==> src/rtl/de_morgan_pkg.sv <==
// Op codes shared by the logic unit and its evaluator.
// Codes are fixed by the interface to the test sequencer; do not renumber.
package de_morgan_pkg;

  localparam int OP_W = 3;

  localparam logic [OP_W-1:0] OP_NOR   = 3'd0;
  localparam logic [OP_W-1:0] OP_NAND  = 3'd1;
  localparam logic [OP_W-1:0] OP_OR    = 3'd2;
  localparam logic [OP_W-1:0] OP_AND   = 3'd3;
  localparam logic [OP_W-1:0] OP_XOR   = 3'd4;
  localparam logic [OP_W-1:0] OP_XNOR  = 3'd5;
  localparam logic [OP_W-1:0] OP_PASSA = 3'd6;
  localparam logic [OP_W-1:0] OP_NOTA  = 3'd7;

endpackage

==> src/rtl/de_morgan_eval.sv <==
// Combinational evaluator: each op in direct form and in its De Morgan dual form.
// Zero latency, no flow control; the caller compares the two results.
module de_morgan_eval
  import de_morgan_pkg::*;
#(
  parameter int WIDTH = 8
) (
  input  logic [WIDTH-1:0] a,
  input  logic [WIDTH-1:0] b,
  input  logic [OP_W-1:0]  op,
  output logic [WIDTH-1:0] y_direct,
  output logic [WIDTH-1:0] y_dual
);

  always_comb begin
    y_direct = '0;
    y_dual   = '0;
    case (op)
      OP_NOR: begin
        y_direct = ~(a | b);
        y_dual   = ~a & ~b;
      end
      OP_NAND: begin
        y_direct = ~(a & b);
        y_dual   = ~a | ~b;
      end
      OP_OR: begin
        y_direct = a | b;
        y_dual   = ~(~a & ~b);
      end
      OP_AND: begin
        y_direct = a & b;
        y_dual   = ~(~a | ~b);
      end
      OP_XOR: begin
        y_direct = a ^ b;
        y_dual   = (a | b) & ~(a & b);
      end
      OP_XNOR: begin
        y_direct = ~(a ^ b);
        y_dual   = (a & b) | (~a & ~b);
      end
      OP_PASSA: begin
        y_direct = a;
        y_dual   = ~(~a);
      end
      default: begin
        y_direct = ~a;
        y_dual   = ~a;
      end
    endcase
  end

endmodule

==> src/rtl/de_morgan_logic_unit.sv <==
// Self-checking bitwise logic unit: 2-stage valid/ready pipeline, result one edge after accept.
// Stalls from out_ready ripple back combinationally to in_ready; holds up to 2 beats.
module de_morgan_logic_unit
  import de_morgan_pkg::*;
#(
  parameter int WIDTH = 8,
  parameter int CNT_W = 16
) (
  input  logic             clk,
  input  logic             resetn,
  input  logic             in_valid,
  output logic             in_ready,
  input  logic [WIDTH-1:0] a,
  input  logic [WIDTH-1:0] b,
  input  logic [OP_W-1:0]  op,
  input  logic             fault_inj,
  output logic             out_valid,
  input  logic             out_ready,
  output logic [WIDTH-1:0] y,
  output logic             mismatch,
  input  logic             clr_count,
  output logic [CNT_W-1:0] err_count
);

  logic             s1_valid;
  logic [WIDTH-1:0] s1_a;
  logic [WIDTH-1:0] s1_b;
  logic [OP_W-1:0]  s1_op;
  logic             s1_fault;

  logic             s2_loads;
  logic             s1_loads;
  logic [WIDTH-1:0] y_direct;
  logic [WIDTH-1:0] y_dual;
  logic [WIDTH-1:0] fault_mask;
  logic             out_hs;

  assign s2_loads = !out_valid || out_ready;
  assign s1_loads = !s1_valid || s2_loads;
  assign in_ready = s1_loads;
  assign out_hs   = out_valid && out_ready;

  // Mask built bit-wise so WIDTH=1 needs no zero-width replication.
  always_comb begin
    fault_mask    = '0;
    fault_mask[0] = s1_fault;
  end

  always_ff @(posedge clk or negedge resetn) begin
    if (!resetn) begin
      s1_valid <= 1'b0;
      s1_a     <= '0;
      s1_b     <= '0;
      s1_op    <= '0;
      s1_fault <= 1'b0;
    end else if (s1_loads) begin
      s1_valid <= in_valid;
      if (in_valid) begin
        s1_a     <= a;
        s1_b     <= b;
        s1_op    <= op;
        s1_fault <= fault_inj;
      end
    end
  end

  de_morgan_eval #(
    .WIDTH (WIDTH)
  ) u_eval (
    .a        (s1_a),
    .b        (s1_b),
    .op       (s1_op),
    .y_direct (y_direct),
    .y_dual   (y_dual)
  );

  always_ff @(posedge clk or negedge resetn) begin
    if (!resetn) begin
      out_valid <= 1'b0;
      y         <= '0;
      mismatch  <= 1'b0;
    end else if (s2_loads) begin
      out_valid <= s1_valid;
      if (s1_valid) begin
        y        <= y_direct;
        mismatch <= (y_direct != (y_dual ^ fault_mask));
      end
    end
  end

  // Clear beats a same-cycle increment; count sticks at all-ones.
  always_ff @(posedge clk or negedge resetn) begin
    if (!resetn) begin
      err_count <= '0;
    end else if (clr_count) begin
      err_count <= '0;
    end else if (out_hs && mismatch && (err_count != '1)) begin
      err_count <= err_count + {{(CNT_W-1){1'b0}}, 1'b1};
    end
  end

endmodule

==> config.mk <==
export PLATFORM = ihp-sg13g2
export DESIGN_NAME = de_morgan_logic_unit
export DESIGN_NICKNAME = d
export VERILOG_FILES = /design/src/rtl/de_morgan_pkg.sv /design/src/rtl/de_morgan_eval.sv /design/src/rtl/de_morgan_logic_unit.sv
export SDC_FILE = /design/constraint.sdc
export NUM_CORES = 1
export LEC_CHECK = 0
export CORE_UTILIZATION = 29
export DETAILED_ROUTE_END_ITERATION = 12
export DONT_BUFFER_PORTS = 1
export MAX_ROUTING_LAYER = Metal4
export SYNTH_ARGS = -nofsm -noshare
export SYNTH_HDL_FRONTEND = slang
export SYNTH_SLANG_ARGS = --single-unit
==> constraint.sdc <==
create_clock -name clk -period 1.7 [get_ports clk]
set_input_delay 0.255 -clock clk [delete_from_list [all_inputs] [get_ports clk]]
set_output_delay 0.255 -clock clk [all_outputs]
set_load 0.01 [all_outputs]
==> results_dict.tcl <==
set metrics [dict create \
    synth.avg_cell_area_um2 16.3 \
    switching_share 0.220 \
    setup_slack_ns 0.389 \
    wl_per_cell_um 29.3 \
    crit_path_end_kind "register" \
    drt-pass1-iter-count 4 \
    ctsResizeCount 0 \
    clock_sinks 47 \
    placed_area_um2 4770 \
    finClkSkew_ns 0.00787 \
    metal4WireLength_um 137 \
    htreeDepth 3 \
    synth-seq-cells 47 \
    core_area_um2 15900 \
    die_w_um 163 \
    rows 33 \
    syn_to_final_growth_pct 3.20 \
    cp_data_arrival_time_ns 1.43 \
    cts_buffers 9 \
    outcome "finished, final reports clean" \
    viasPerCell 6.85 \
    finalWirelength_mm 8.95 \
    rsz0062_at_grt "no" \
    cts_hold_buf 0 \
    setup_violations 0 \
    fanout_violations 0 \
    grt_pass1_vias 2058 \
    wl_metal3_mm 4.36 \
    report.final.slew_viol_count 0 \
    max_freq_mhz 763 \
    required_ns 1.82 \
    grt_pass1_wl_mm 13.8 \
    grt_max_degree 48 \
    p_comb_frac 0.147 \
    p_int_mw 2.05 \
    timing.final.crit_share 0.771 \
    grt_overflow 0 \
    well_tap_count 0 \
    leakage_nw 712 \
    gp_congestion 0.597 \
    synth_area_um2 4760 \
    critPathSlowestCell "dfrbpq_1" \
    final_cell_area_um2 4910 \
    yosys_warnings 1 \
    seq_power_share 0.686 \
    max_cap_viol_count 0 \
    clockBufferDepth 2 \
    drive_gt1_frac 0.0426 \
    max_stage_delay_ns 0.27 \
    ir_drop_uv 3150 \
    layout_commonest_cell "o21ai_1" \
    stdcell_count 305 \
    syn_inst 291 \
    critical_path_class "reg -> reg" \
    io_pins 52 \
    p_clk_frac 0.167 \
    vias 2089 \
    die_y_um 163 \
    hpwl_mm 6.56 \
    drc 0 \
    grtUsageTotal 0.0653 \
    antenna_found_initial 0 \
    wl_metal2_mm 4.45 \
    ant_nets 0 \
    critPathBufInv 0 \
    synth_cell_types 29 \
    syn-num-nets 316 \
    max_slew_margin 0.855 \
    dp.cells 295 \
    final_nets 331 \
    crit_chain "nand3_1 -> or3_1 -> nor3_2 -> and4_1 -> nor3_1" \
    cts_tree "done" \
    drt_iter0_markers 122 \
    finalHoldViolations 0 \
    clock_latency_ns 0.23 \
    fin_tns_setup_ns 0 \
    worst_pin_slew_ns 0.364 \
    cts_setup_buffers 0 \
    period_minus_slack_ns 1.31 \
    synth-seq-area-share 0.484 \
    hold_class "in -> reg" \
    numPortBuffers 0 \
    power_mw 2.63 \
    start_util 0.299 \
    clkTransAtPathRegs_ns 0.05 \
    dieArea_um2 26600 \
    insertedDiodeCount 0 \
    start_kind "register" \
    root_buffer "buf_4" \
    switchingPower_mw 0.580 \
    layout_common_cells "o21ai_1, dfrbpq_1, nor2_1" \
    p_per_area_nw_per_um2 537 \
    place_ws_ns 0.428 \
    crit_family "simple AND/OR/NAND/NOR gates" \
    crit_fanout 6 \
]
[synth_stat cells]
library cell    n  area [um^2]
a21o_1          1         12.7
a21oi_1         7         63.5
a21oi_2         2         29.0
a22oi_1        16          174
and2_1         11         99.8
and3_1          2         25.4
and4_1          1         14.5
buf_1          10         72.6
buf_2           3         27.2
dfrbpq_1       47         2300
dlygate4sd2_1   1         14.5
inv_1           8         43.5
mux2_1         22          399
nand2_1        15          109
nand2b_1       11         99.8
nand3_1         6         54.4
nand3b_1        1         12.7
nand4_1         4         43.5
nor2_1         30          218
nor2b_1         6         54.4
nor3_1          9         81.6
nor3_2          1         16.3
nor4_1          1         10.9
nor4_2          1         21.8
o21ai_1        60          544
or2_1           1         9.07
or3_1           1         12.7
xnor2_1         5         72.6
xor2_1          8          116
[cells by family (layout without fill, tap and decap cells)]
group           count (synthesis)  in the layout  synth area share
flops                          47             47             0.484
buf+inv                        22             36            0.0332
mux                            22             22            0.0839
xor+xnor                       13             13            0.0397
simple gates                  101            101             0.186
compound gates                 86             86             0.173
[registers in the layout, summed over array words and instances (netlist names)]
signal	count
out_valid	1
s1_b	8
y	8
s1_op	3
s1_fault	1
s1_a	8
err_count	16
s1_valid	1
mismatch	1
[routing by layer]
layer / track usage / share of wire
Metal2: 0.111 / 0.50
Metal3: 0.0807 / 0.49
Metal4: 0 / 0.015
Metal5: - / 0
[per-stage QoR]
stage	util	hold WS, ns
after floorplan	-	0.273
after global placement	0.300	0.289
after detailed placement	0.300	0.294
after CTS	0.308	0.0572
after global routing	0.308	0.0355
final	0.308	0.0674
[power groups by stage]
stage          clock, mW  sequential [mW]  combinational [mW]
3_5_place_dp           0             1.83               0.382
4_1_cts            0.453             1.81               0.387
2_1_floorplan          0             1.78               0.324
5_1_grt            0.495             1.83               0.433
3_3_place_gp           0             1.83               0.369
6_report           0.440             1.81               0.387
[final timing paths]
check | from | end | slack [ns] | cells after the start
max | err_count[2] | err_count[14] | 0.39 | 5
min | clr_count | err_count[3] | 0.07 | 1
max reg2reg | err_count[2] | err_count[14] | 0.39 | 5
min reg2reg | s1_valid | out_valid | 0.31 | 1
max in group asynchronous | resetn | s1_a[2] | 1.53 | 0
min in group asynchronous | resetn | err_count[14] | 0.12 | 0
[layout make-up]
class	count	area [um^2]
clock buffer	9	131
clock inverter	1	5.44
fill	1031	11000
inverter	8	43.5
multi-input combinational	222	2300
sequential	47	2300
timing repair buffer	18	131
(Power assumes the default switching activity.)
